### src/rtl/barrel_shift_pkg.sv
// ---------------------------------------------------------------------------
// barrel_shift_pkg
//   Shared definitions for the pipelined barrel shifter (barrel_shift_pipe):
//   - bsp_op_e        : operation encoding (SLL, SRL, SRA, ROL, ROR)
//   - op_is_reserved  : true for the reserved op codes 101..111
//   - slice_levels    : how many mux levels a given register slice owns
//   - slice_lo        : index of the first mux level owned by a slice
//   Mux levels are shared out evenly across slices; any remainder goes to
//   the earliest slices, so slice 0 is never shorter than a later one.
// ---------------------------------------------------------------------------
package barrel_shift_pkg;

  typedef enum logic [2:0] {
    OP_SLL = 3'd0,
    OP_SRL = 3'd1,
    OP_SRA = 3'd2,
    OP_ROL = 3'd3,
    OP_ROR = 3'd4
  } bsp_op_e;

  function automatic logic op_is_reserved(input logic [2:0] op);
    return (op > 3'd4);
  endfunction

  function automatic int slice_levels(input int levels, input int stages, input int idx);
    return (levels / stages) + ((idx < (levels % stages)) ? 1 : 0);
  endfunction

  function automatic int slice_lo(input int levels, input int stages, input int idx);
    int lo;
    lo = 0;
    for (int k = 0; k < idx; k++) begin
      lo += slice_levels(levels, stages, k);
    end
    return lo;
  endfunction

endpackage

### src/rtl/bsp_slice.sv
// ---------------------------------------------------------------------------
// bsp_slice
//   One register slice of the barrel shifter. Applies mux levels LO..HI-1
//   (level i shifts/rotates by 2^i when in_amt[i] is set) to the incoming
//   beat and registers the result together with amt, op and a valid bit.
//   Ports:
//     clk, rst_n          clock, asynchronous active-low reset
//     in_valid/in_ready   upstream handshake (in_ready = slice can load)
//     in_data/amt/op      beat from the previous slice (or the block input)
//     out_valid/out_ready downstream handshake (out_ready = next slice loads)
//     out_data/amt/op     registered beat
//     out_zero            registered (result == 0); constant 0 unless ZFLAG
// ---------------------------------------------------------------------------
module bsp_slice
  import barrel_shift_pkg::*;
#(
  parameter int WIDTH = 32,
  parameter int LO    = 0,
  parameter int HI    = 1,
  parameter bit ZFLAG = 1'b0,
  localparam int SHW  = $clog2(WIDTH)
) (
  input  logic             clk,
  input  logic             rst_n,
  input  logic             in_valid,
  output logic             in_ready,
  input  logic [WIDTH-1:0] in_data,
  input  logic [SHW-1:0]   in_amt,
  input  logic [2:0]       in_op,
  output logic             out_valid,
  input  logic             out_ready,
  output logic [WIDTH-1:0] out_data,
  output logic [SHW-1:0]   out_amt,
  output logic [2:0]       out_op,
  output logic             out_zero
);

  logic             valid_q, valid_d;
  logic [WIDTH-1:0] data_q,  data_d;
  logic [SHW-1:0]   amt_q,   amt_d;
  logic [2:0]       op_q,    op_d;
  logic             zero_q,  zero_d;
  logic [WIDTH-1:0] shifted;
  logic             load;

  // Empty, or the current occupant leaves this cycle.
  assign in_ready = !valid_q || out_ready;
  assign load     = in_valid && in_ready;

  // Each level moves by a power of two, so chaining levels composes the
  // full amount. SRA keeps the original sign because every step preserves
  // the MSB. Reserved ops skip all levels and pass the data through.
  always_comb begin
    shifted = in_data;
    if (!op_is_reserved(in_op)) begin
      for (int lvl = LO; lvl < HI; lvl++) begin
        if (in_amt[lvl]) begin
          case (bsp_op_e'(in_op))
            OP_SLL:  shifted = shifted << (1 << lvl);
            OP_SRL:  shifted = shifted >> (1 << lvl);
            OP_SRA:  shifted = $signed(shifted) >>> (1 << lvl);
            OP_ROL:  shifted = (shifted << (1 << lvl)) | (shifted >> (WIDTH - (1 << lvl)));
            OP_ROR:  shifted = (shifted >> (1 << lvl)) | (shifted << (WIDTH - (1 << lvl)));
            default: shifted = shifted;
          endcase
        end
      end
    end
  end

  // NOTE: every next-state signal gets its hold value first, so no path
  // through this block leaves one unassigned and no latch is inferred.
  always_comb begin
    valid_d = valid_q;
    data_d  = data_q;
    amt_d   = amt_q;
    op_d    = op_q;
    zero_d  = zero_q;
    if (in_ready) begin
      // A slice whose occupant leaves with nothing behind it becomes a bubble.
      valid_d = in_valid;
    end
    if (load) begin
      data_d = shifted;
      amt_d  = in_amt;
      op_d   = in_op;
      zero_d = ZFLAG ? (shifted == '0) : 1'b0;
    end
  end

  // NOTE: sequential state uses non-blocking assignments so every flop
  // samples pre-edge values regardless of block ordering.
  // NOTE: the payload registers are reset too (not just valid), because the
  // result port must read 0 while the block is held in reset.
  always_ff @(posedge clk or negedge rst_n) begin
    if (!rst_n) begin
      valid_q <= 1'b0;
      data_q  <= '0;
      amt_q   <= '0;
      op_q    <= '0;
      zero_q  <= 1'b0;
    end else begin
      valid_q <= valid_d;
      data_q  <= data_d;
      amt_q   <= amt_d;
      op_q    <= op_d;
      zero_q  <= zero_d;
    end
  end

  assign out_valid = valid_q;
  assign out_data  = data_q;
  assign out_amt   = amt_q;
  assign out_op    = op_q;
  assign out_zero  = zero_q;

endmodule

### src/rtl/barrel_shift_pipe.sv
// ---------------------------------------------------------------------------
// barrel_shift_pipe
//   Pipelined WIDTH-bit barrel shifter/rotator (SLL, SRL, SRA, ROL, ROR)
//   built from STAGES bsp_slice register slices with valid/ready on both
//   sides. Latency STAGES, one beat per cycle, capacity STAGES beats.
//   Parameters: WIDTH (power of two, 8..128), STAGES (1..$clog2(WIDTH)).
//   Ports:
//     clk, rst_n                 clock, asynchronous active-low reset
//     in_valid/in_ready          input handshake
//     in_data/in_amt/in_op       operand, shift amount, operation
//     out_valid/out_ready        output handshake
//     out_data                   result
//     out_err                    result beat came from a reserved op
//     out_zero                   result == 0 (only with the macro below)
//   Build option: define BARREL_SHIFT_PIPE_ZFLAG_EN to add out_zero.
// ---------------------------------------------------------------------------
module barrel_shift_pipe
  import barrel_shift_pkg::*;
#(
  parameter int WIDTH  = 32,
  parameter int STAGES = 2,
  localparam int SHW   = $clog2(WIDTH)
) (
  input  logic             clk,
  input  logic             rst_n,
  input  logic             in_valid,
  output logic             in_ready,
  input  logic [WIDTH-1:0] in_data,
  input  logic [SHW-1:0]   in_amt,
  input  logic [2:0]       in_op,
  output logic             out_valid,
  input  logic             out_ready,
  output logic [WIDTH-1:0] out_data,
  output logic             out_err
`ifdef BARREL_SHIFT_PIPE_ZFLAG_EN
  ,
  output logic             out_zero
`endif
);

`ifdef BARREL_SHIFT_PIPE_ZFLAG_EN
  localparam bit ZFLAG_EN = 1'b1;
`else
  localparam bit ZFLAG_EN = 1'b0;
`endif

  // Chain index i is the input side of slice i; index STAGES is the output.
  logic [STAGES:0]  vld_w;
  logic [STAGES:0]  rdy_w;
  logic [WIDTH-1:0] data_w [STAGES+1];
  logic [SHW-1:0]   amt_w  [STAGES+1];
  logic [2:0]       op_w   [STAGES+1];
  logic [STAGES-1:0] zero_w;

  // Holds in_ready low until the first edge after reset release.
  logic init_done_q, init_done_d;

  always_comb begin
    init_done_d = 1'b1;
  end

  always_ff @(posedge clk or negedge rst_n) begin
    if (!rst_n) begin
      init_done_q <= 1'b0;
    end else begin
      init_done_q <= init_done_d;
    end
  end

  assign vld_w[0]      = in_valid && init_done_q;
  assign data_w[0]     = in_data;
  assign amt_w[0]      = in_amt;
  assign op_w[0]       = in_op;
  assign rdy_w[STAGES] = out_ready;

  for (genvar i = 0; i < STAGES; i++) begin : g_slice
    localparam int LO = slice_lo(SHW, STAGES, i);
    localparam int HI = LO + slice_levels(SHW, STAGES, i);

    bsp_slice #(
      .WIDTH (WIDTH),
      .LO    (LO),
      .HI    (HI),
      .ZFLAG (ZFLAG_EN && (i == STAGES - 1))
    ) u_slice (
      .clk       (clk),
      .rst_n     (rst_n),
      .in_valid  (vld_w[i]),
      .in_ready  (rdy_w[i]),
      .in_data   (data_w[i]),
      .in_amt    (amt_w[i]),
      .in_op     (op_w[i]),
      .out_valid (vld_w[i+1]),
      .out_ready (rdy_w[i+1]),
      .out_data  (data_w[i+1]),
      .out_amt   (amt_w[i+1]),
      .out_op    (op_w[i+1]),
      .out_zero  (zero_w[i])
    );
  end

  // in_ready is combinational from out_ready through every slice's valid.
  assign in_ready  = init_done_q && rdy_w[0];
  assign out_valid = vld_w[STAGES];
  assign out_data  = data_w[STAGES];
  assign out_err   = vld_w[STAGES] && op_is_reserved(op_w[STAGES]);

`ifdef BARREL_SHIFT_PIPE_ZFLAG_EN
  assign out_zero = zero_w[STAGES-1];
`endif

  // The fully-consumed amount and the per-slice zero flags of earlier
  // slices have no consumer.
  logic unused_sink;
  assign unused_sink = ^{amt_w[STAGES], zero_w};

endmodule

### config.mk
export PLATFORM = ihp-sg13g2
export DESIGN_NAME = barrel_shift_pipe
export DESIGN_NICKNAME = d
export VERILOG_FILES = /design/src/rtl/barrel_shift_pkg.sv /design/src/rtl/bsp_slice.sv /design/src/rtl/barrel_shift_pipe.sv
export SDC_FILE = /design/constraint.sdc
export NUM_CORES = 1
export LEC_CHECK = 0
export ABC_AREA = 1
export BUFFER_PORTS_ARGS = -buffer_cell sg13g2_buf_4
export CELL_PAD_IN_SITES_DETAIL_PLACEMENT = 1
export CELL_PAD_IN_SITES_GLOBAL_PLACEMENT = 1
export CORE_MARGIN = 22
export CORE_UTILIZATION = 46
export DETAILED_ROUTE_END_ITERATION = 7
export PLACE_DENSITY = 0.89
export SLEW_MARGIN = 20
export SYNTH_ARGS = -nofsm -noshare
export SYNTH_HDL_FRONTEND = slang
export SYNTH_SLANG_ARGS = --single-unit
### constraint.sdc
create_clock -name clk -period 1.39 [get_ports clk]
set_input_delay 0.278 -clock clk [delete_from_list [all_inputs] [get_ports clk]]
set_output_delay 0.278 -clock clk [all_outputs]
set_load 0.02 [all_outputs]
==> results.json, run 1 <==
{
  "synth_seq_cells": 75,
  "cap_violations": 0,
  "endpoint_kind": "flip-flop",
  "fmax_mhz": 628,
  "dpl.hpwl_um": 37000,
  "cp_num_cells": 15,
  "crit_slowest_cell": "buf_4",
  "layout-drive-gt1-share_pct": 25.0,
  "yosysUniqueCellTypes": 24,
  "metal4WireLength_um": 8060,
  "wl_per_cell_um": 34.3,
  "tap_cells": 0,
  "critPathRequiredTime_ps": 1580,
  "layout_common_cells": "nand2_1 (265), nand3_1 (226), buf_1 (210)",
  "cp_top_family": "simple AND/OR/NAND/NOR gates",
  "clk_latency_ps": 310,
  "synth_area_per_cell_sq_um": 10.9,
  "cts_htree_levels": 4,
  "num_vias": 11700,
  "finalHoldViolations": 0,
  "track_usage_pct": 13.2,
  "hold_ws_ps": 160,
  "drc": 0,
  "path_clk_slew_ps": 30,
  "initial_core_util_pct": 46.3,
  "synth_nets": 1384,
  "portBuffers": 78,
  "grt_max_degree": 17,
  "finalMaxSlewViolations": 0,
  "antenna_found_initial": 0,
  "rrSetupSlack_ps": -50,
  "final.setup_skew_ps": 17.7,
  "coreArea_sq_mm": 0.0316,
  "yosysWarnings": 1,
  "drv_fanout": 1,
  "ys_seq_area_share_pct": 25.1,
  "cts_hold_buf": 0,
  "cp-startpoint": "in_op[0]",
  "slew_headroom_pct": 88.2,
  "wl_metal2_um": 26500,
  "synthCells": 1340,
  "final_common_cell": "nand2_1",
  "crit_type": "in -> reg",
  "regToRegStartpoint": "g_slice[0].u_slice.out_op[0]$_DFFE_PN0P_",
  "rsz0062_at_grt": "true",
  "fin_crit_ps": 1590,
  "ir_drop_uv": 9960,
  "regArea_sq_mm": 0.00368,
  "nets": 1665,
  "finalCritPeriodShare_pct": 115,
  "top_layer": "Metal5",
  "first_pass_iters": 7,
  "ant_nets": 0,
  "cts_buffers": 17,
  "drt_iter0_markers": 1246,
  "stdcell_area_sq_mm": 0.0188,
  "die-area_sq_mm": 0.0495,
  "areaGrowthSynthToFinish_pct": 28.4,
  "setup_ws_ps": -203,
  "place_area_sq_mm": 0.0170,
  "reg2regPathDepth": 12,
  "row_count": 47,
  "num-fill-cells": 2421,
  "cp_num_buf_inv": 6,
  "ios": 79,
  "metal3WireLength_um": 20800,
  "netlist_area_sq_mm": 0.0146,
  "hp-class": "in -> reg",
  "worstReg2RegEnd": "g_slice[1].u_slice.out_data[5]$_DFFE_PN0P_",
  "worst_pin_slew_ps": 296,
  "multi_input_area_sq_mm": 0.00939,
  "status": "finished, violations left",
  "cts.sinks": 75,
  "grt_pass1_wl_um": 75100,
  "clockBufferDepth": 2,
  "endpoint": "g_slice[0].u_slice.out_data[23]$_DFFE_PN0P_",
  "p_leak_nw": 725,
  "cp_max_fo": 8,
  "gr-total-overflow": 0,
  "die_h_um": 222,
  "timing.final.setup_violations": 37,
  "cts-root-buf": "buf_8",
  "grt_pass1_vias": 10600,
  "cp.arrival_ps": 1780,
  "crit_path_max_incr_delay_ps": 160,
  "p_per_area_mw_per_mm2": 550,
  "antenna_cells": 0,
  "crit_path_start_kind": "primary input",
  "cts_tree": "built",
  "critical_path.cell_chain": "buf_16 > nor2_2 > buf_1 > nand2_2 > nand2_1 > buf_4 > buf_1 > nand3_1 > nand3_1 > buf_1 > buf_1 > nand2_1 > a21oi_1 > nand2_1 > nand2_1",
  "routed_wirelength_um": 55600,
  "violations": "fanout limit, setup timing",
  "vias_per_cell": 7.21,
  "die_w_um": 222,
  "place_congestion": 0.591
}
## routing by layer
metal,vias up,track usage (%)
Metal2,5570,35.1
Metal5,-,0
Metal3,1091,18.3
Metal1,5015,-
Metal4,38,1.27
## what timing repair did
action / CTS / global route
pin swaps: 15 / 80
resized for setup: 13 / 105
setup endpoints to repair: 47 / 63
setup buffers: 17 / 41
## logic make-up after synthesis
logic type / Yosys count / synth area share (%)
AND/OR/NAND/NOR: 739 / 42.8
flip-flops: 75 / 25.1
buffers and inverters: 232 / 12.8
other: 1 / 0.0496
AO/OA/AOI/OAI: 293 / 19.3
## synth_stat cells
cell / count / area, sq um
nand2_1: 300 / 2180
inv_2: 2 / 14.5
nor2_2: 36 / 392
a21oi_2: 1 / 14.5
dfrbpq_1: 75 / 3670
buf_2: 17 / 154
buf_8: 15 / 354
o21ai_1: 81 / 735
tiehi: 1 / 7.26
nand3_1: 226 / 2050
buf_4: 11 / 160
nor2b_1: 7 / 63.5
nand2b_1: 6 / 54.4
nand2_2: 87 / 947
inv_4: 1 / 10.9
a21oi_1: 155 / 1410
buf_1: 89 / 646
inv_1: 97 / 528
a221oi_1: 1 / 14.5
nor3_1: 6 / 54.4
a22oi_1: 24 / 260
a21o_1: 31 / 394
nand4_1: 3 / 32.7
nor2_1: 68 / 494
## flip-flops by register name (all words and copies together), names as in the netlist
name / flops
init_done_q: 1
g_slice.u_slice.out_amt: 2
g_slice.u_slice.out_op: 6
g_slice.u_slice.out_valid: 2
g_slice.u_slice.out_data: 64
## cell type report
type,count,share of cell area (%)
multi-input cells,1032,49.9
repair buffers,394,23.3
flip-flops and latches,75,19.6
clock buffers,17,3.99
inverters,100,3.06
clock inverters,5,0.145
tie cells,1,0.0386
## power by group
group	internal, mW	total (mW)	switching [mW]
sequential	3.66	4.03	0.372
combinational	1.53	3.80	2.27
clock	1.73	2.51	0.779
total	6.92	10.3	3.42
## stage by stage
step           setup slack [ps]  TNS [ps]  utilization [%]  power (mW)  std cells
6_report                   -203     -3340             59.4        10.3       1624
5_1_grt                    -266     -5890             59.4        10.8       1624
4_1_cts                   -8.67     -8.67             56.8        9.89       1584
3_5_place_dp               -434    -10950             53.7        7.21       1545
3_3_place_gp               -336     -8130             53.7        7.07       1545
2_1_floorplan               125         0                -        5.91       1340
## worst min-delay path by stage
stage | from | endpoint | cells past startpoint
floorplan | g_slice[1].u_slice.out_data[18]$_DFFE_PN0P_ | g_slice[1].u_slice.out_data[18]$_DFFE_PN0P_ | 2
global placement | g_slice[0].u_slice.out_valid$_DFFE_PN0P_ | g_slice[1].u_slice.out_valid$_DFFE_PN0P_ | 2
detailed placement | g_slice[1].u_slice.out_data[16]$_DFFE_PN0P_ | g_slice[1].u_slice.out_data[16]$_DFFE_PN0P_ | 2
CTS | in_amt[3] | g_slice[0].u_slice.out_amt[3]$_DFFE_PN0P_ | 3
global route | in_amt[3] | g_slice[0].u_slice.out_amt[3]$_DFFE_PN0P_ | 3
finish | in_amt[3] | g_slice[0].u_slice.out_amt[3]$_DFFE_PN0P_ | 3
## worst register-to-register path, delay by kind of cell, from the launching register on
family,cells,stage delay [ps]
and+or+nand+nor,5,440
AOI/OAI and AO/OA,4,390
buffers and inverters,3,280
DFF,1,210
No activity file was read; power rests on OpenSTA's default activity.
==> run 2, diff against run 1 <==
--- a/config.mk
+++ b/config.mk
@@ -10,9 +10,9 @@
 export CELL_PAD_IN_SITES_DETAIL_PLACEMENT = 1
 export CELL_PAD_IN_SITES_GLOBAL_PLACEMENT = 1
 export CORE_MARGIN = 22
-export CORE_UTILIZATION = 46
+export CORE_UTILIZATION = 35
 export DETAILED_ROUTE_END_ITERATION = 7
-export PLACE_DENSITY = 0.89
+export PLACE_DENSITY = 0.71
 export SLEW_MARGIN = 20
 export SYNTH_ARGS = -nofsm -noshare
 export SYNTH_HDL_FRONTEND = slang
==> run 2 against run 1 <==
The run still ends with fanout limit, setup timing unresolved. Total power fell by 2.7%. Fmax rose by 9.0%. Count of clock-buffer cells in the layout did not move. Core utilization fell by 13 points. Die area rose by 25%. Routed wire length fell by 18%. Register-to-register slack improved by 30 ps. Critical endpoint is now g_slice[0].u_slice.out_data[13]$_DFFE_PN0P_. Largest power group unchanged.
==> results.json, run 2 (synthesis results as in run 1) <==
{
  "status": "finished, violations left",
  "violations": "fanout limit, setup timing",
  "place_congestion": 0.506,
  "initial_core_util_pct": 35.8,
  "finalCritPeriodShare_pct": 105,
  "fin_util_pct": 46.9,
  "cts_hold_buf": 0,
  "nets": 1679,
  "hold_ws_ps": 161,
  "clockBufferDepth": 2,
  "layout-drive-gt1-share_pct": 26.3,
  "rsz0062_at_grt": "true",
  "metal4_usage_pct": 0,
  "first_pass_iters": 4,
  "setup_ws_ps": -71.8,
  "power.total_mw": 10.1,
  "vias_per_cell": 6.14,
  "worst_pin_slew_ps": 256,
  "drv_fanout": 1,
  "cts_buffers": 17,
  "tns_ps": -267,
  "timing.final.setup_violations": 10,
  "clk_latency_ps": 290,
  "ant_nets": 0,
  "crit_path_start_kind": "primary input",
  "die_h_um": 249,
  "p_per_area_mw_per_mm2": 525,
  "finalMaxSlewViolations": 0,
  "cts-root-buf": "buf_8",
  "reg2regPathDepth": 11,
  "drc": 0,
  "die-area_sq_mm": 0.0618,
  "antenna_cells": 0,
  "gr-total-overflow": 0,
  "finalHoldViolations": 0,
  "largest_reg_flops": 64,
  "tap_cells": 0,
  "metal3WireLength_um": 20400,
  "wl_per_cell_um": 28.0,
  "cp.arrival_ps": 1640,
  "dpl.hpwl_um": 37300,
  "fmax_mhz": 684,
  "portBuffers": 78,
  "antenna_found_initial": 0,
  "cts.sinks": 75,
  "grt-busiest-layer": "Metal2",
  "hp-class": "in -> reg",
  "die_w_um": 249,
  "grt_max_degree": 17,
  "wl_metal2_um": 23800,
  "grt_pass1_vias": 10200,
  "slew_headroom_pct": 89.8,
  "cp_max_fo": 8,
  "grtUsagemetal3_pct": 15.5,
  "cts_htree_levels": 4,
  "dp_slack_ps": -502,
  "metal4WireLength_um": 1590,
  "regToRegStartpoint": "g_slice[0].u_slice.out_op[0]$_DFFE_PN0P_",
  "crit_type": "in -> reg",
  "final.setup_skew_ps": 2.30,
  "cp-startpoint": "in_op[2]",
  "min_from": "in_amt[3]",
  "num_vias": 10100,
  "ir_drop_uv": 29900,
  "endpoint": "g_slice[0].u_slice.out_data[13]$_DFFE_PN0P_",
  "p_leak_nw": 1310,
  "cap_violations": 0,
  "grtUsagemetal2_pct": 24.1,
  "cts_tree": "built",
  "grt_pass1_wl_um": 70100,
  "path_clk_slew_ps": 30,
  "routed_wirelength_um": 45900,
  "ios": 79,
  "track_usage_pct": 9.66,
  "final_common_cell": "nand2_1",
  "layout_common_cells": "nand2_1 (263), nand3_1 (226), buf_1 (202)",
  "critPathRequiredTime_ps": 1570,
  "areaGrowthSynthToFinish_pct": 30.9,
  "coreArea_sq_mm": 0.0409,
  "row_count": 53,
  "fin_crit_ps": 1460,
  "worstReg2RegEnd": "g_slice[1].u_slice.out_data[17]$_DFFE_PN0P_",
  "rrSetupSlack_ps": -20,
  "endpoint_kind": "flip-flop",
  "drt_iter0_markers": 553
}
-- run 2: changes by cell type in the layout (fill, tap and decap cells not counted), sizes merged --
| cell | change |
|---|---|
| buf | +14 |
-- run 2: report_power, final --
group / switching, mW / internal [mW]
combinational: 2.02 / 1.56
clock: 0.732 / 1.73
sequential: 0.348 / 3.66
-- run 2: worst min-delay path by stage --
stage / endpoint / slack, ps / cells past startpoint
6_report: g_slice[0].u_slice.out_amt[3]$_DFFE_PN0P_ / 160 / 3
3_5_place_dp: g_slice[1].u_slice.out_op[1]$_DFFE_PN0P_ / 280 / 2
5_1_grt: g_slice[0].u_slice.out_amt[3]$_DFFE_PN0P_ / 140 / 3
2_1_floorplan: g_slice[1].u_slice.out_data[18]$_DFFE_PN0P_ / 270 / 2
3_3_place_gp: g_slice[1].u_slice.out_op[2]$_DFFE_PN0P_ / 280 / 2
4_1_cts: g_slice[0].u_slice.out_amt[3]$_DFFE_PN0P_ / 140 / 3
-- run 2: repair_timing --
action / 4_1_cts / 5_1_grt
endpoints found under the hold margin: 0 / 0
pin swaps: 15 / 100
endpoints found under the setup margin: 33 / 64
resized for setup: 18 / 127
setup buffers: 19 / 48
-- run 2: metal layers --
| metal | vias to the layer above | part of all wire, % |
|---|---|---|
| Metal1 | 5040 | - |
| Metal4 | 10 | 3.5 |
| Metal3 | 314 | 44 |
| Metal2 | 4690 | 52 |
| Metal5 | - | 0.23 |
-- run 2: critical path: stages --
cell and delay, ps:
buf_4 70, buf_8 70, nand2_2 30, nand3_1 160, buf_8 140, buf_16 80
buf_16 70, nand2_1 40, nand2_2 70, nand3_1 70, nand3_1 190, buf_1 110
buf_1 80, nand2_2 40, a21oi_2 60, nand2_2 40, nand2_2 40
-- run 2: area by class of cell --
type                            count  area [sq um]
Fill cell                        3153         21700
Multi-Input combinational cell   1032          9400
Timing Repair Buffer              408          4730
Sequential cell                    75          3680
Clock buffer                       17           749
Inverter                          100           564
Clock inverter                      5          27.2
Tie cell                            1          7.26
-- run 2: metrics by stage --
| step | area [sq um] | cells |
|---|---|---|
| after detailed placement | 17200 | 1551 |
| after floorplan | 14600 | 1340 |
| final | 19200 | 1638 |
| after CTS | 18200 | 1592 |
| after global placement | 17200 | 1550 |
| after global routing | 19200 | 1638 |
==> run 3, diff against run 2 <==
--- a/config.mk
+++ b/config.mk
@@ -9,7 +9,7 @@
 export BUFFER_PORTS_ARGS = -buffer_cell sg13g2_buf_4
 export CELL_PAD_IN_SITES_DETAIL_PLACEMENT = 1
 export CELL_PAD_IN_SITES_GLOBAL_PLACEMENT = 1
-export CORE_MARGIN = 22
+export CORE_MARGIN = 20
 export CORE_UTILIZATION = 35
 export DETAILED_ROUTE_END_ITERATION = 7
 export PLACE_DENSITY = 0.71
==> constraint.sdc (replaced) <==
create_clock -name clk -period 1.39 [get_ports clk]
set_input_delay 0 -clock clk [delete_from_list [all_inputs] [get_ports clk]]
set_output_delay 0 -clock clk [all_outputs]
set_load 0.02 [all_outputs]
==> run 3 against run 2 <==
The run still ends with fanout limit, setup timing unresolved. Via count fell by 3.2%. Critical path depth fell by 6. Cell count fell by 4.0%. Combinational power fell by 5%. Routed wire length fell by 4.5%. Highest routed layer unchanged. Non-clock buffer count fell by 66. Hold slack got worse by 130 ps. Setup slack got worse by 10 ps. Cell area fell by 6.0%.
==> results.json, run 3 (synthesis results as in run 1) <==
{
  "p_leak_nw": 1360,
  "initial_core_util_pct": 35.8,
  "worst_pin_slew_ps": 218,
  "cts-root-buf": "buf_8",
  "ant_nets": 0,
  "grt_max_degree": 17,
  "grt_pass1_vias": 10100,
  "p_per_area_mw_per_mm2": 549,
  "status": "finished, violations left",
  "cap_violations": 0,
  "grt_pass1_wl_um": 67700,
  "vias_per_cell": 6.19,
  "clockBufferDepth": 2,
  "routed_wirelength_um": 43800,
  "layout_common_cells": "nand2_1 (290), nand3_1 (226), buf_1 (171)",
  "portBuffers": 78,
  "fin_cells": 1572,
  "dp.cells": 1523,
  "die_h_um": 245,
  "final.setup_skew_ps": 4.71,
  "metal4WireLength_um": 1350,
  "multi_input_area_sq_mm": 0.00915,
  "areaGrowthSynthToFinish_pct": 23.0,
  "crit_type": "reg -> reg",
  "final_common_cell": "nand2_1",
  "timing.final.setup_violations": 4,
  "fin_crit_ps": 1470,
  "cts_buffers": 17,
  "regArea_sq_mm": 0.00368,
  "track_usage_pct": 9.70,
  "ir_drop_uv": 23700,
  "clk_latency_ps": 300,
  "gr-total-overflow": 0,
  "cp.arrival_ps": 1640,
  "finalMaxSlewViolations": 0,
  "wl_metal2_um": 22600,
  "dpl.hpwl_um": 36400,
  "hp-class": "in -> reg",
  "num_vias": 9728,
  "drt_iter0_markers": 523,
  "antenna_found_initial": 0,
  "nets": 1613,
  "row_count": 53,
  "die_w_um": 245,
  "antenna_cells": 0,
  "cts_htree_levels": 4,
  "metal3WireLength_um": 19800,
  "wl_per_cell_um": 27.9,
  "critPathRequiredTime_ps": 1560,
  "ios": 79,
  "crit_path_start_kind": "flip-flop",
  "cts.sinks": 75,
  "finalCritPeriodShare_pct": 106,
  "layout-drive-gt1-share_pct": 21.2,
  "tns_ps": -128,
  "endpoint_kind": "flip-flop",
  "coreArea_sq_mm": 0.0409,
  "finalHoldViolations": 0,
  "largest_reg_flops": 64,
  "cp_max_fo": 7,
  "rsz0062_at_grt": "true",
  "die-area_sq_mm": 0.0598,
  "drv_fanout": 1,
  "cts_tree": "built",
  "tap_cells": 0,
  "slew_headroom_pct": 91.3,
  "setup_ws_ps": -81.7,
  "num-fill-cells": 3200,
  "path_clk_slew_ps": 30,
  "drc": 0,
  "violations": "fanout limit, setup timing",
  "place_congestion": 0.501,
  "fmax_mhz": 679,
  "first_pass_iters": 4
}
run 3: path summary, 6_finish.rpt:
check | from | to | slack (ps) | cells past startpoint
max | g_slice[0].u_slice.out_op[2]$_DFFE_PN0P_ | g_slice[1].u_slice.out_data[7]$_DFFE_PN0P_ | -80 | 11
min | in_op[0] | g_slice[0].u_slice.out_op[0]$_DFFE_PN0P_ | 30 | 4
max reg2reg | g_slice[0].u_slice.out_op[2]$_DFFE_PN0P_ | g_slice[1].u_slice.out_data[7]$_DFFE_PN0P_ | -80 | 11
min reg2reg | g_slice[1].u_slice.out_op[2]$_DFFE_PN0P_ | g_slice[1].u_slice.out_op[2]$_DFFE_PN0P_ | 290 | 2
max in group asynchronous | rst_n | g_slice[0].u_slice.out_data[5]$_DFFE_PN0P_ | 620 | 4
min in group asynchronous | rst_n | g_slice[1].u_slice.out_data[15]$_DFFE_PN0P_ | 300 | 2
run 3: cell type report:
class,count,area share (%)
multi-input combinational,1032,50.8
timing repair buffer,342,21.3
sequential,75,20.4
clock buffer,17,4.16
inverter,100,3.12
clock inverter,5,0.151
tie,1,0.0403
run 3: timing repair:
action | CTS | global route
setup endpoints to repair | 29 | 39
hold buffers | 5 | 0
setup buffers | 5 | 18
pin swaps | 5 | 31
endpoints found under the hold margin | 11 | 0
gates resized for setup | 13 | 26
run 3: through the flow:
stage	hold slack (ps)	util, %	total power [mW]	cell area, sq um	worst slack (ps)
2_1_floorplan	97.0	-	5.91	14600	236
6_report	34.5	44.1	9.89	18000	-81.7
5_1_grt	36.0	44.1	10.4	18000	-177
4_1_cts	15.5	43.4	9.78	17700	7.91
3_3_place_gp	182	41.0	7.15	16800	-27.2
3_5_place_dp	194	41.1	7.22	16800	-235
run 3: where the power goes:
part           total [mW]  switching [mW]  internal [mW]
registers            4.00           0.340           3.66
logic                3.42            1.97           1.45
clock network        2.47           0.736           1.73
total                9.89            3.04           6.84
run 3: per-layer routing:
| metal | vias to the layer above | GRT usage [%] | part of all wire [%] |
|---|---|---|---|
| Metal1 | 4909 | - | - |
| Metal2 | 4546 | 23.7 | 52 |
| Metal3 | 268 | 15.9 | 45 |
| Metal4 | 5 | 0 | 3.1 |
| Metal5 | - | 0 | 0.064 |
run 3: critical path: stages, from the launching register on:
cell and delay (ps):
dfrbpq_2 210, inv_2 70, nand3_1 190, nand2_2 180
buf_2 130, buf_1 80, a22oi_1 70, a22oi_1 150
nand2_1 90, nand3_1 60, nand2_1 80, o21ai_1 40
